`src/rtl/cpu_pkg.sv`:
```
// Shared control-path types for the milestone CPU: sequencer states,
// RV32I base opcodes and the opcode-class encoding used by decode.
package cpu_pkg;

  localparam int unsigned STATE_W  = 4;
  localparam int unsigned OPCODE_W = 7;
  localparam int unsigned CLASS_W  = 3;

  typedef enum logic [STATE_W-1:0] {
    ST_IDLE   = 4'd0,
    ST_FETCH  = 4'd1,
    ST_DECODE = 4'd2,
    ST_EXEC   = 4'd3,
    ST_MEM    = 4'd4,
    ST_WB     = 4'd5,
    ST_PCSET  = 4'd6,
    ST_PCINC  = 4'd7,
    ST_ERROR  = 4'd15
  } state_e;

  typedef enum logic [CLASS_W-1:0] {
    CLS_ALU    = 3'd0,
    CLS_LOAD   = 3'd1,
    CLS_STORE  = 3'd2,
    CLS_BRANCH = 3'd3,
    CLS_JUMP   = 3'd4,
    CLS_BAD    = 3'd5
  } op_class_e;

  localparam logic [OPCODE_W-1:0] OPC_OP     = 7'b0110011;
  localparam logic [OPCODE_W-1:0] OPC_OP_IMM = 7'b0010011;
  localparam logic [OPCODE_W-1:0] OPC_LUI    = 7'b0110111;
  localparam logic [OPCODE_W-1:0] OPC_AUIPC  = 7'b0010111;
  localparam logic [OPCODE_W-1:0] OPC_LOAD   = 7'b0000011;
  localparam logic [OPCODE_W-1:0] OPC_STORE  = 7'b0100011;
  localparam logic [OPCODE_W-1:0] OPC_BRANCH = 7'b1100011;
  localparam logic [OPCODE_W-1:0] OPC_JAL    = 7'b1101111;
  localparam logic [OPCODE_W-1:0] OPC_JALR   = 7'b1100111;

  // Map a major opcode onto the sequencing class that selects the phase path.
  function automatic op_class_e classify(input logic [OPCODE_W-1:0] opc);
    op_class_e cls;
    case (opc)
      OPC_OP, OPC_OP_IMM, OPC_LUI, OPC_AUIPC: cls = CLS_ALU;
      OPC_LOAD:                               cls = CLS_LOAD;
      OPC_STORE:                              cls = CLS_STORE;
      OPC_BRANCH:                             cls = CLS_BRANCH;
      OPC_JAL, OPC_JALR:                      cls = CLS_JUMP;
      default:                                cls = CLS_BAD;
    endcase
    return cls;
  endfunction

endpackage

```
`src/rtl/opcode_class_dec.sv`:
```
// Combinational opcode-to-class decoder; shared by the sequencer and datapath.
module opcode_class_dec
  import cpu_pkg::*;
(
  input  logic [6:0] opcode,
  output logic [2:0] op_class_c
);

  always_comb begin
    op_class_c = 3'(classify(opcode));
  end

endmodule

```
`src/rtl/cpu_seq_ctrl.sv`:
```
// Multi-cycle fetch/decode/exec/mem/wb sequencer. Outputs are flopped from the
// next state so they line up with the state they belong to.
module cpu_seq_ctrl
  import cpu_pkg::*;
(
  input  logic       clk,
  input  logic       rst,
  input  logic       run,
  input  logic [6:0] opcode,
  input  logic       branch_taken,
  input  logic       mem_ack,
  output logic       mem_req,
  output logic       mem_we,
  output logic       ir_load,
  output logic       reg_we,
  output logic       jump,
  output logic       branch,
  output logic       inc_pc,
  output logic       illegal,
  output logic [3:0] state
);

  state_e    state_q,   state_d;
  op_class_e cls_q,     cls_d;
  logic      jump_q,    jump_d;
  logic      branch_q,  branch_d;
  logic      mem_req_q, mem_req_d;
  logic      mem_we_q,  mem_we_d;
  logic      ir_load_q, ir_load_d;
  logic      reg_we_q,  reg_we_d;
  logic      inc_pc_q,  inc_pc_d;
  logic      illegal_q, illegal_d;

  logic [2:0] dec_raw_c;
  op_class_e  dec_cls_c;

  opcode_class_dec u_opcode_class_dec (
    .opcode     (opcode),
    .op_class_c (dec_raw_c)
  );

  assign dec_cls_c = op_class_e'(dec_raw_c);

  // Next state, latched PC selects, and registered strobes.
  always_comb begin
    state_d  = state_q;
    cls_d    = cls_q;
    jump_d   = jump_q;
    branch_d = branch_q;

    case (state_q)
      ST_IDLE: begin
        if (run) state_d = ST_FETCH;
      end
      ST_FETCH: begin
        if (mem_ack) state_d = ST_DECODE;
      end
      ST_DECODE: begin
        cls_d   = dec_cls_c;
        state_d = (dec_cls_c == CLS_BAD) ? ST_ERROR : ST_EXEC;
      end
      ST_EXEC: begin
        jump_d   = (cls_q == CLS_JUMP);
        branch_d = (cls_q == CLS_BRANCH) && branch_taken;
        case (cls_q)
          CLS_LOAD, CLS_STORE: state_d = ST_MEM;
          CLS_BRANCH:          state_d = ST_PCSET;
          default:             state_d = ST_WB;
        endcase
      end
      ST_MEM: begin
        if (mem_ack) state_d = (cls_q == CLS_LOAD) ? ST_WB : ST_PCSET;
      end
      ST_WB: begin
        state_d = ST_PCSET;
      end
      ST_PCSET: begin
        state_d = ST_PCINC;
      end
      ST_PCINC: begin
        jump_d   = 1'b0;
        branch_d = 1'b0;
        state_d  = run ? ST_FETCH : ST_IDLE;
      end
      ST_ERROR: begin
        state_d = ST_ERROR;
      end
      default: begin
        state_d = ST_ERROR;
      end
    endcase

    mem_req_d = (state_d == ST_FETCH) || (state_d == ST_MEM);
    mem_we_d  = (state_d == ST_MEM) && (cls_d == CLS_STORE);
    ir_load_d = (state_d == ST_DECODE);
    reg_we_d  = (state_d == ST_WB);
    inc_pc_d  = (state_d == ST_PCINC);
    illegal_d = illegal_q || (state_d == ST_ERROR);
  end

  always_ff @(posedge clk or posedge rst) begin
    if (rst) begin
      state_q   <= ST_IDLE;
      cls_q     <= CLS_ALU;
      jump_q    <= 1'b0;
      branch_q  <= 1'b0;
      mem_req_q <= 1'b0;
      mem_we_q  <= 1'b0;
      ir_load_q <= 1'b0;
      reg_we_q  <= 1'b0;
      inc_pc_q  <= 1'b0;
      illegal_q <= 1'b0;
    end else begin
      state_q   <= state_d;
      cls_q     <= cls_d;
      jump_q    <= jump_d;
      branch_q  <= branch_d;
      mem_req_q <= mem_req_d;
      mem_we_q  <= mem_we_d;
      ir_load_q <= ir_load_d;
      reg_we_q  <= reg_we_d;
      inc_pc_q  <= inc_pc_d;
      illegal_q <= illegal_d;
    end
  end

  assign mem_req = mem_req_q;
  assign mem_we  = mem_we_q;
  assign ir_load = ir_load_q;
  assign reg_we  = reg_we_q;
  assign jump    = jump_q;
  assign branch  = branch_q;
  assign inc_pc  = inc_pc_q;
  assign illegal = illegal_q;
  assign state   = 4'(state_q);

endmodule

```
`config.mk`:
```
export PLATFORM = asap7
export DESIGN_NAME = cpu_seq_ctrl
export DESIGN_NICKNAME = d
export VERILOG_FILES = /design/src/rtl/cpu_pkg.sv /design/src/rtl/opcode_class_dec.sv /design/src/rtl/cpu_seq_ctrl.sv
export SDC_FILE = /design/constraint.sdc
export NUM_CORES = 1
export LEC_CHECK = 0
export ABC_AREA = 1
export BUFFER_PORTS_ARGS = -buffer_cell BUFx2_ASAP7_75t_R
export CAP_MARGIN = 5
export CORE_MARGIN = 3
export CORE_UTILIZATION = 50
export CORNER = TC
export CTS_CLUSTER_SIZE = 16
export DETAILED_ROUTE_END_ITERATION = 8
export GPL_ROUTABILITY_DRIVEN = 1
export PLACE_DENSITY = 0.82
export SETUP_SLACK_MARGIN = 20.0
export SLEW_MARGIN = 20
export SYNTH_ARGS = -nofsm -noshare
export SYNTH_HDL_FRONTEND = slang
export SYNTH_SLANG_ARGS = --single-unit
```
`constraint.sdc`:
```
# times in ps, capacitances in fF
create_clock -name clk -period 385 [get_ports clk]
set_input_delay 77 -clock clk [delete_from_list [all_inputs] [get_ports clk]]
set_output_delay 77 -clock clk [all_outputs]
set_load 2 [all_outputs]
```
---- After elaboration in Yosys (flattened, before gate mapping) ----
Index checks and enable logic that the tools add are counted.
word-level totals
  register bits ........................... 15
  logic and storage cells ................. 59
  bits of input ports ..................... 12
operators by class
  equal/unequal tests ..................... 28
  reduce and logical (&&, ||, !) cells .... 9
  muxes and demuxes ....................... 12
operator list
  operator                                                         number
  4-bit one-hot mux with 8 select lines                            1
  4-bit by 3-bit == test with 1-bit output, second input constant  7
  7-bit by 6-bit == test with 1-bit output, second input constant  3
  7-bit == test, second input constant                             3
  4-bit 2-to-1 mux                                                 4
  3-bit one-hot mux with 5 select lines                            1
  7-bit by 5-bit == test with 1-bit output, second input constant  2
  4-bit by 2-bit == test with 1-bit output, second input constant  3
  3-bit by 2-bit == test with 1-bit output, second input constant  3
  4-bit by 1-bit == test with 1-bit output, second input constant  2
  7-bit by 2-bit == test with 1-bit output, second input constant  1
  3-bit == test, second input constant                             2
  4-bit == test, second input constant                             1
  4-bit zero test                                                  1
  1-bit one-hot mux with 2 select lines                            2
  2-bit one-hot mux with 2 select lines                            1
  2-bit OR reduction                                               2
  4-bit OR reduction                                               1
  3-bit by 1-bit == test with 1-bit output, second input constant  1
  3-bit 2-to-1 mux                                                 1
  1-bit logical AND                                                2
  1-bit logical OR                                                 2
  2-bit 2-to-1 mux                                                 1
  2-bit nonzero test                                               1
  1-bit 2-to-1 mux                                                 1

---- Logic depth before layout (Yosys ltp) ----
Gate-level depths: netlist (run 1).
  depth after elaboration ................. 8
  depth in mapped cells ................... 11

---- Modules after synthesis ----
From an unflattened synthesis (run 1), not the netlist that was laid out.
second synthesis, totals
  cell total of the unflattened synthesis .. 137
  area total of the unflattened synthesis .. 18.210 um^2
by module, submodules not included
  module            sequential area each (um^2)  cells each  area an instance (um^2)  times used
  cpu_seq_ctrl      5.686                        118         16.169                   1
  opcode_class_dec  0.000                        19          2.041                    1

---- Least setup slack after synthesis (run 1) ----
No wires, ideal clock.
  path kind ............................... register -> register
  start point ............................. reg state_q[1], in the netlist state[1]
  end point ............................... reg mem_req_q, in the netlist mem_req
  cell stages (with the launch flop) ...... 10
  data arrival time ....................... 228.9 ps
  data required time ...................... 363.3 ps
  slack ................................... 134.4 ps
  library setup time ...................... 21.7 ps
  buffers on the path ..................... 0
  cell sequence ........................... DFFASRHQNx1 NAND2x1 INVx1 NAND2x1 AOI21x1 AOI21x1 NAND2x2 NOR2x1 NAND2x1 NAND2x1
on the way
  cells in the longest elaborated chain, start to end .. 4
  elaborated cells on any way between the ends .. 15
  those cells by class .................... 9 x eq/ne; 4 x mux; 2 x reduce/logical
ends and longest elaborated chain
  what                                                                                                  RTL line             source
  start: declaration                                                                                    cpu_seq_ctrl.sv:23   state_e state_q, state_d;
  start signal: assignment                                                                              cpu_seq_ctrl.sv:114  state_q <= state_d;
  4-bit by 3-bit == test with 1-bit output (tied with other cells)                                      cpu_seq_ctrl.sv:51   case (state_q)
  4-bit one-hot mux with 8 select lines *                                                               cpu_seq_ctrl.sv:51
  via state_d[0]                                                                                        cpu_seq_ctrl.sv:23
  4-bit by 1-bit == test with 1-bit output or 4-bit by 3-bit == test with 1-bit output (tied branches)  cpu_seq_ctrl.sv:93   mem_req_d = (state_d == ST_FETCH) || (state_d == ST_MEM);
  1-bit logical OR *                                                                                    cpu_seq_ctrl.sv:93
  via mem_req_d                                                                                         cpu_seq_ctrl.sv:27   logic mem_req_q, mem_req_d;
  end signal: assignment                                                                                cpu_seq_ctrl.sv:118  mem_req_q <= mem_req_d;
  end: declaration                                                                                      cpu_seq_ctrl.sv:27
The timed path passes the listed nets; every way through them passes the cells marked *.
A chain may end at the register's enable or synchronous reset.

---- Final worst setup path (run 1) ----
  start point ............................. reg state_q[3], in the netlist state[3]
  end point ............................... reg mem_req_q, in the netlist mem_req
The elaborated chain is that of the path after synthesis.

==> results of run 1 <==
[final timing paths]
check / startpoint / endpoint / slack (ps)
worst max-delay path: state[3] / mem_req / 110
worst min-delay path: branch_taken / branch / 50
worst max register to register: state[3] / mem_req / 110
worst min register to register: cls_q[1] / cls_q[1] / 72
max in group asynchronous: rst / state[2] / 299
min in group asynchronous: rst / branch / 58
[registers in the layout, indices dropped and copies added (netlist names)]
signal	count
jump	1
branch	1
state	4
illegal	1
mem_we	1
ir_load	1
cls_q	3
inc_pc	1
reg_we	1
mem_req	1
[routing by layer]
| layer | part of all wire (%) | up-vias | global-route usage (%) |
|---|---|---|---|
| M7 | 0 | - | 0 |
| M6 | 0 | 0 | 0 |
| M5 | 4.6 | 0 | 0.973 |
| M4 | 17 | 9 | 2.22 |
| M3 | 42 | 58 | 4.93 |
| M2 | 36 | 558 | 5.82 |
| M1 | - | 464 | - |
[cells in the final DEF, fill, tap and decap left out, types with 2 or more instances in the layout]
master       Yosys  layout
NAND3x1          3       3
TIEHIx1          1      15
AO21x1           2       2
INVx1           29      29
NOR2x2           2       2
AOI21x1          5       5
NAND2x1         20      20
NOR2x1          21      21
NAND2x2          3       3
DFFASRHQNx1     15      15
AND2x2           7       7
BUFx2            0      27
OAI21x1          8       8
INVx3            2       2
OR3x1            5       5
INVx2            6       6
[metrics by stage]
step / setup slack [ps] / std cells / hold WS (ps)
2_1_floorplan: 134 / 150 / 66.5
3_3_place_gp: 112 / 212 / 68.2
3_5_place_dp: 111 / 212 / 72.1
4_1_cts: 111 / 216 / 49.9
5_1_grt: 97.3 / 216 / 50.2
6_report: 110 / 216 / 49.9
[layout make-up]
class	count	area, µm²	share of cell area, %
Clock buffer	4	0.292	1.49
Tap cell	40	1.17	5.98
Multi-Input combinational cell	81	8.18	41.9
Inverter	38	1.85	9.49
Sequential cell	15	5.69	29.1
Timing Repair Buffer	23	1.68	8.59
Tie cell	15	0.656	3.36
[cell families after synthesis]
logic type | synth area share, %
buf+inv | 12.6
compound gates | 13.1
other cells | 0.275
simple gates | 38.3
flops | 35.7
[power by group through the flow]
stage / sequential, mW / combinational [mW] / clock (mW)
after floorplan: 0.0314 / 0.00510 / 0
after global placement: 0.0314 / 0.00817 / 0
after detailed placement: 0.0314 / 0.00833 / 0
after CTS: 0.0303 / 0.00833 / 0.0253
after global routing: 0.0303 / 0.00894 / 0.0266
final: 0.0303 / 0.00838 / 0.0250
[critical path, delay by kind of cell (launching register included)]
kind | cells | cell delay (ps)
DFF | 1 | 93
and+or+nand+nor | 7 | 133
AOI/OAI and AO/OA | 1 | 19
buffers and inverters | 1 | 11
==> impl_metrics.toml, run 1 <==
[status]
status = "complete, no violations"

[timing]
setup_tns_ps = 0
fmax_mhz = 3640
worst_pin_slew_ps = 127
fin_crit_sh_pct = 71.4
rsz0062_at_grt = "false"
drv_slew = 0
fin_crit_ps = 275
slew-limit-headroom_pct = 60.4
fin_skew_ps = 3.81
finalHoldViolCount = 0
setup_viol = 0

[critical_path]
path_class = "reg -> reg"
crit_slowest_cell = "DFFASRHQNx1"
cp.required_ps = 411
crit_chain = "NAND2x2 -> NOR2x2 -> INVx2 -> NOR2x1 -> NOR2x1 -> OAI21x1 -> NOR2x1 -> NAND2x1 -> NAND2x1"
cp.arrival_ps = 300
cp-start-kind = "flop"
cp_max_fo = 5
max_stage_delay_ps = 93
rr_worst_depth = 9
critPathCaptureType = "flop"
path_common_cell = "NOR2x1"

[global_route]
grt_pass1_wl_um = 500
grt_overflow = 0
grt_usage_pct = 2.82
grt_max_degree = 16
grt_pass1_vias = 1141

[layout]
nets = 189
fin_area_um2 = 19.5
postLayoutCoreUtil_pct = 64.3
fillerInstances = 186
antenna_cells = 0
syn_to_final_growth_pct = 22.6
layout-drive-gt1-share_pct = 27.3

[clock_network]
numCtsBuffers = 3
hold_buffers = 0
htreeDepth = 1
root_buffer = "BUFx2"
postCtsSetupBuffers = 0
cts_resized = 0
insertion_delay_ps = 43
path_clk_slew_ps = 28
cts.sinks = 15
cts_max_path_buffers = 2
cts_tree = "done"

[yosys]
synth.most_common_cell = "INVx1"
netlist_instances = 136
yosys-top-cells-count = "29 x INVx1, 21 x NOR2x1, 20 x NAND2x1"
synthFlopType = "DFFASRHQNx1"
yosys-top-cells-area = "DFFASRHQNx1 36%, NOR2x1 12%, NAND2x1 11%"
synth_area_leader_cell = "DFFASRHQNx1"
yosys_warnings = 1
syn_area_per_cell_um2 = 0.117
synth_top_area_share_pct = 35.7
yosysUniqueCellTypes = 22
async_flop_share_pct = 100
synth_area_um2 = 15.9
synth_seq_cells = 15
synth_seq_area_share_pct = 35.7

[power]
p_total_uw = 63.8
switching_power_uw = 20.2
switching_share_pct = 31.7
seqPwrFrac_pct = 47.6
combinationalPowerShare_pct = 13.1
p_leak_nw = 15.3
power_density_mw_per_mm2 = 3270
clkPwrFrac_pct = 39.3
ir_drop_v = 0.00165
p_int_uw = 43.6

[drt]
vias_per_cell = 5.04
drc_errors = 0
dr.pass1.iters = 2
wl_m3_um = 127
wire_per_inst_um = 1.41
first_iter_violations = 12
ant_nets = 0
wl_m2_um = 110
vias = 1089
drt_wl_total_um = 304
wl_m4_um = 52

[floorplan]
io_pins = 24
core_area_um2 = 30.3
dieWidth_um = 11.6
die_area_um2 = 135
num_rows = 20
die_y_um = 11.6
start_util_pct = 52.5

[job]
max_cap_violations = 0

[placement]
place_congestion = 0.474
portBuffers = 23
placed_cell_area_um2 = 19.2
dp_hpwl_um = 281

[hold_path]
holdPathStages = 2
hp-class = "in -> reg"
Power figures use the tool's default switching activity.
==> run 2: changes to the inputs <==
- clock period: 385 -> 260 ps (I/O delays scaled with it)
==> run 2 against run 1 <==
Against the previous run:
- maximum frequency increased by 9.2%
- setup slack worse by 100 ps
- via count up 6.8%
- flip-flop and latch count did not move
- utilization rose by 3.7 points
- sequential share of layout area is 1.6 points lower
- final area rose by 5.7%
- worst hold slack got worse by 26 ps
- highest routed layer unchanged
- clock skew about the same
==> impl_metrics.toml, run 2 (synthesis gave the netlist of run 1 again) <==
[floorplan]
core_area_um2 = 30.3
io_pins = 24
start_util_pct = 52.5
die_y_um = 11.6
die_area_um2 = 135
dieWidth_um = 11.6
num_rows = 20

[drt]
first_iter_violations = 11
ant_nets = 0
drt_wl_total_um = 313
vias_per_cell = 5.17
dr.pass1.iters = 4
wire_per_inst_um = 1.39
vias = 1163
wl_m4_um = 49
wl_m2_um = 114
wl_m3_um = 130
drc_errors = 0

[clock_network]
cts_max_path_buffers = 2
cts_tree = "done"
numCtsBuffers = 3
insertion_delay_ps = 44
cts.sinks = 15
htreeDepth = 1
root_buffer = "BUFx2"
hold_buffers = 0
path_clk_slew_ps = 28

[timing]
setup_tns_ps = 0
fin_crit_sh_pct = 96.8
finalHoldViolCount = 0
slew-limit-headroom_pct = 59.8
worst_pin_slew_ps = 129
fin_hold_ws_ps = 23.6
setup_ws_ps = 8.27
fmax_mhz = 3970
setup_viol = 0
drv_slew = 0
fin_skew_ps = 3.77
fin_crit_ps = 252
rsz0062_at_grt = "true"

[hold_path]
holdPathStages = 2
hp-class = "in -> reg"

[layout]
syn_to_final_growth_pct = 29.6
instances_no_fill = 225
nets = 198
antenna_cells = 0
fillerInstances = 158
layout-drive-gt1-share_pct = 31.4
final_common_cell = "INVx1"
fin_area_um2 = 20.6
largest_reg_flops = 4
final_cell_mix = "29 x INVx1, 26 x BUFx2, 21 x NOR2x1, 19 x NAND2x1"

[placement]
dp.cells = 218
place_ws_ps = -4.56
portBuffers = 23
dp_hpwl_um = 282
place_congestion = 0.473
placed_cell_area_um2 = 19.8

[critical_path]
critPathCaptureType = "flop"
cp-start-kind = "flop"
rr_worst_depth = 10
crit_chain = "BUFx6f -> NAND2x2 -> NOR2x2 -> INVx2 -> NOR2x1 -> NOR2x1 -> OAI21x1 -> NOR2x1 -> NAND2x1 -> NAND2x1"
crit_slowest_cell = "DFFASRHQNx1"
max_stage_delay_ps = 64
path_common_cell = "NOR2x1"
cp.arrival_ps = 278
cp_max_fo = 4
cp.required_ps = 286
path_class = "reg -> reg"

[global_route]
grt_max_degree = 16
grt_pass1_vias = 1157
grt_overflow = 0
grt_usage_pct = 2.92
grt_pass1_wl_um = 516

[power]
p_leak_nw = 18.2
ir_drop_v = 0.00292
power_density_mw_per_mm2 = 4610

[job]
max_cap_violations = 0

[status]
status = "complete, no violations"
[run 2: cell types whose count changed in the layout (fill, tap and decap cells not counted), sizes merged]
cell,change
BUF,+9
[run 2: critical path, delay by kind of cell, from the launching register on]
family	cells	cell delay, ps
buffers and inverters	2	36
DFF	1	64
AOI/OAI and AO/OA	1	19
and+or+nand+nor	7	113
[run 2: final cells by class]
| cell class | count | area, µm² | share of cell area [%] |
|---|---|---|---|
| multi-input cells | 81 | 8.24 | 40.0 |
| flip-flops and latches | 15 | 5.69 | 27.6 |
| repair buffers | 32 | 2.71 | 13.2 |
| inverters | 38 | 1.87 | 9.05 |
| well taps | 40 | 1.17 | 5.66 |
| tie cells | 15 | 0.656 | 3.18 |
| clock buffers | 4 | 0.292 | 1.41 |
[run 2: repair_timing]
action                     4_1_cts  5_1_grt
setup endpoints to repair        4        5
hold endpoints to repair         0        0
gates resized for setup          2        4
pin swaps                        4        4
setup buffers                    1        2
[run 2: report_power, final]
part / switching [mW] / internal, mW
logic: 0.00849 / 0.00391
registers: 0 / 0.0449
clock network: 0.0220 / 0.0157
[run 2: final timing paths]
path	start	to	slack (ps)
worst min register to register	jump	jump	69
min in group asynchronous	rst	cls_q[2]	32
worst max-delay path	state[3]	mem_req	8
max in group asynchronous	rst	state[2]	199
worst min-delay path	branch_taken	branch	24
worst max register to register	state[3]	mem_req	8
[run 2: routing by layer]
layer  GRT usage [%]  part of all wire (%)  vias up
M1                 -                     -      482
M2              6.30                    36      614
M3              4.76                    42       57
M4              2.22                    16       10
M7                 0                     0        -
M6                 0                     0        0
M5              1.21                   5.8        0
[run 2: metrics by stage]
step	utilization, %	total power, mW
final	68.0	0.0951
after global routing	68.0	0.0986
after CTS	67.1	0.0958
after detailed placement	65.3	0.0588
after global placement	65.3	0.0585
after floorplan	-	0.0540
==> run 3: changes to the inputs <==
- CORE_ASPECT_RATIO: default -> 1.5
- HOLD_SLACK_MARGIN: default -> 2.0
- PLACE_DENSITY: 0.82 -> 0.73
==> run 3 against run 2 <==
Against the previous run:
- utilization increased by 2.9 points
- clock-buffer cell count unchanged
- power decreased by 1.2%
- global-route usage about the same
==> impl_metrics.toml, run 3 (synthesis gave the netlist of run 1 again) <==
[floorplan]
num_rows = 24
start_util_pct = 54.1
die_area_um2 = 137
io_pins = 24
dieWidth_um = 10.6
core_area_um2 = 29.4
die_y_um = 12.9

[critical_path]
critical_path_buf_inv_count = 2
cp_max_fo = 4
cp.required_ps = 288
cp.arrival_ps = 276
startpoint = "state[3]"
cp-start-kind = "flop"
max_stage_delay_ps = 63
path_common_cell = "NOR2x1"
cp_top_family = "simple AND/OR/NAND/NOR gates"
critPathCaptureType = "flop"
crit_chain = "BUFx6f -> NAND2x2 -> NOR2x2 -> INVx2 -> NOR2x1 -> NOR2x1 -> OAI21x1 -> NOR2x1 -> NAND2x1 -> NAND2x1"
path_class = "reg -> reg"
crit_slowest_cell = "DFFASRHQNx1"
r2r_start = "state[3]"

[layout]
final_cell_mix = "29 x INVx1, 27 x BUFx2, 20 x NOR2x1, 18 x NAND2x1"
syn_to_final_growth_pct = 31.0
seqCellArea_um2 = 5.69
layout-drive-gt1-share_pct = 31.7
antenna_cells = 0
fillerInstances = 183
largest_reg_flops = 4
final_common_cell = "INVx1"
nets = 196
postLayoutCoreUtil_pct = 70.9
multiInputGateArea_um2 = 8.35

[timing]
fin_crit_ps = 248
fmax_mhz = 4030
slew-limit-headroom_pct = 59.0
setup_ws_ps = 12.1
fin_hold_ws_ps = 26.1
drv_slew = 0
finalHoldViolCount = 0
setup_viol = 0
fin_skew_ps = 3.76
setup_tns_ps = 0
rsz0062_at_grt = "true"
fin_crit_sh_pct = 95.3
worst_pin_slew_ps = 131

[drt]
drt_wl_total_um = 311
wire_per_inst_um = 1.35
ant_nets = 0
drc_errors = 0
first_iter_violations = 24
dr.pass1.iters = 2
vias_per_cell = 4.86
vias = 1123

[placement]
portBuffers = 23
place_ws_ps = -2.00
dp_hpwl_um = 284
place_congestion = 0.511

[hold_path]
min-delay-start = "branch_taken"
hp-class = "in -> reg"

[power]
ir_drop_v = 0.00218
power_density_mw_per_mm2 = 4510
p_leak_nw = 18.0

[global_route]
use_m4_pct = 1.97
m2_usage_pct = 4.49
use_m3_pct = 6.51
grt_pass1_vias = 1144
busiest_layer = "M3"
grt_usage_pct = 2.94
grt_overflow = 0
grt_pass1_wl_um = 513
grt_max_degree = 16

[clock_network]
hold_buffers = 0
cts_tree = "done"
cts_max_path_buffers = 2
insertion_delay_ps = 43
root_buffer = "BUFx2"
cts.sinks = 15
path_clk_slew_ps = 26
htreeDepth = 1
numCtsBuffers = 3

[status]
status = "complete, no violations"

[job]
max_cap_violations = 0
[run 3: through the flow]
step                power [mW]  std cells  cell area [µm²]
global route            0.0973        231             20.8
detailed placement      0.0588        223             19.8
finish                  0.0939        231             20.8
floorplan               0.0540        150             16.5
CTS                     0.0943        231             20.8
global placement        0.0587        223             19.8
[run 3: worst paths after layout]
kind	endpoint	slack (ps)	depth (start not counted)
max	mem_req	12	10
min	branch	26	2
max reg2reg	mem_req	12	10
min reg2reg	jump	69	2
max in group asynchronous	inc_pc	198	2
min in group asynchronous	reg_we	35	2
[run 3: per-layer routing]
layer | part of all wire, % | wire length [µm]
M2 | 30 | 92
M3 | 53 | 165
M4 | 11 | 34
M5 | 6.1 | 19
M6 | 0 | 0
M7 | 0 | 0
[run 3: cell type report]
| class | count | share of cell area [%] |
|---|---|---|
| well taps | 48 | 6.72 |
| clock buffers | 4 | 1.40 |
| multi-input cells | 81 | 40.1 |
| tie cells | 15 | 3.15 |
| repair buffers | 30 | 12.4 |
| flip-flops and latches | 15 | 27.3 |
| inverters | 38 | 8.96 |
[run 3: report_power, final]
group / switching (mW) / total, mW / internal [mW] / leakage (nW)
registers: 0 / 0.0449 / 0.0449 / 2.51
clock network: 0.0209 / 0.0366 / 0.0157 / 0.273
logic: 0.00844 / 0.0124 / 0.00391 / 15.2
total: 0.0294 / 0.0939 / 0.0645 / 18.0
[run 3: repair_timing]
item                       CTS  global route
setup endpoints to repair    3             5
cloned                       0             0
gates resized for setup      4             1
pin swaps                    4             6
setup buffers                4             0
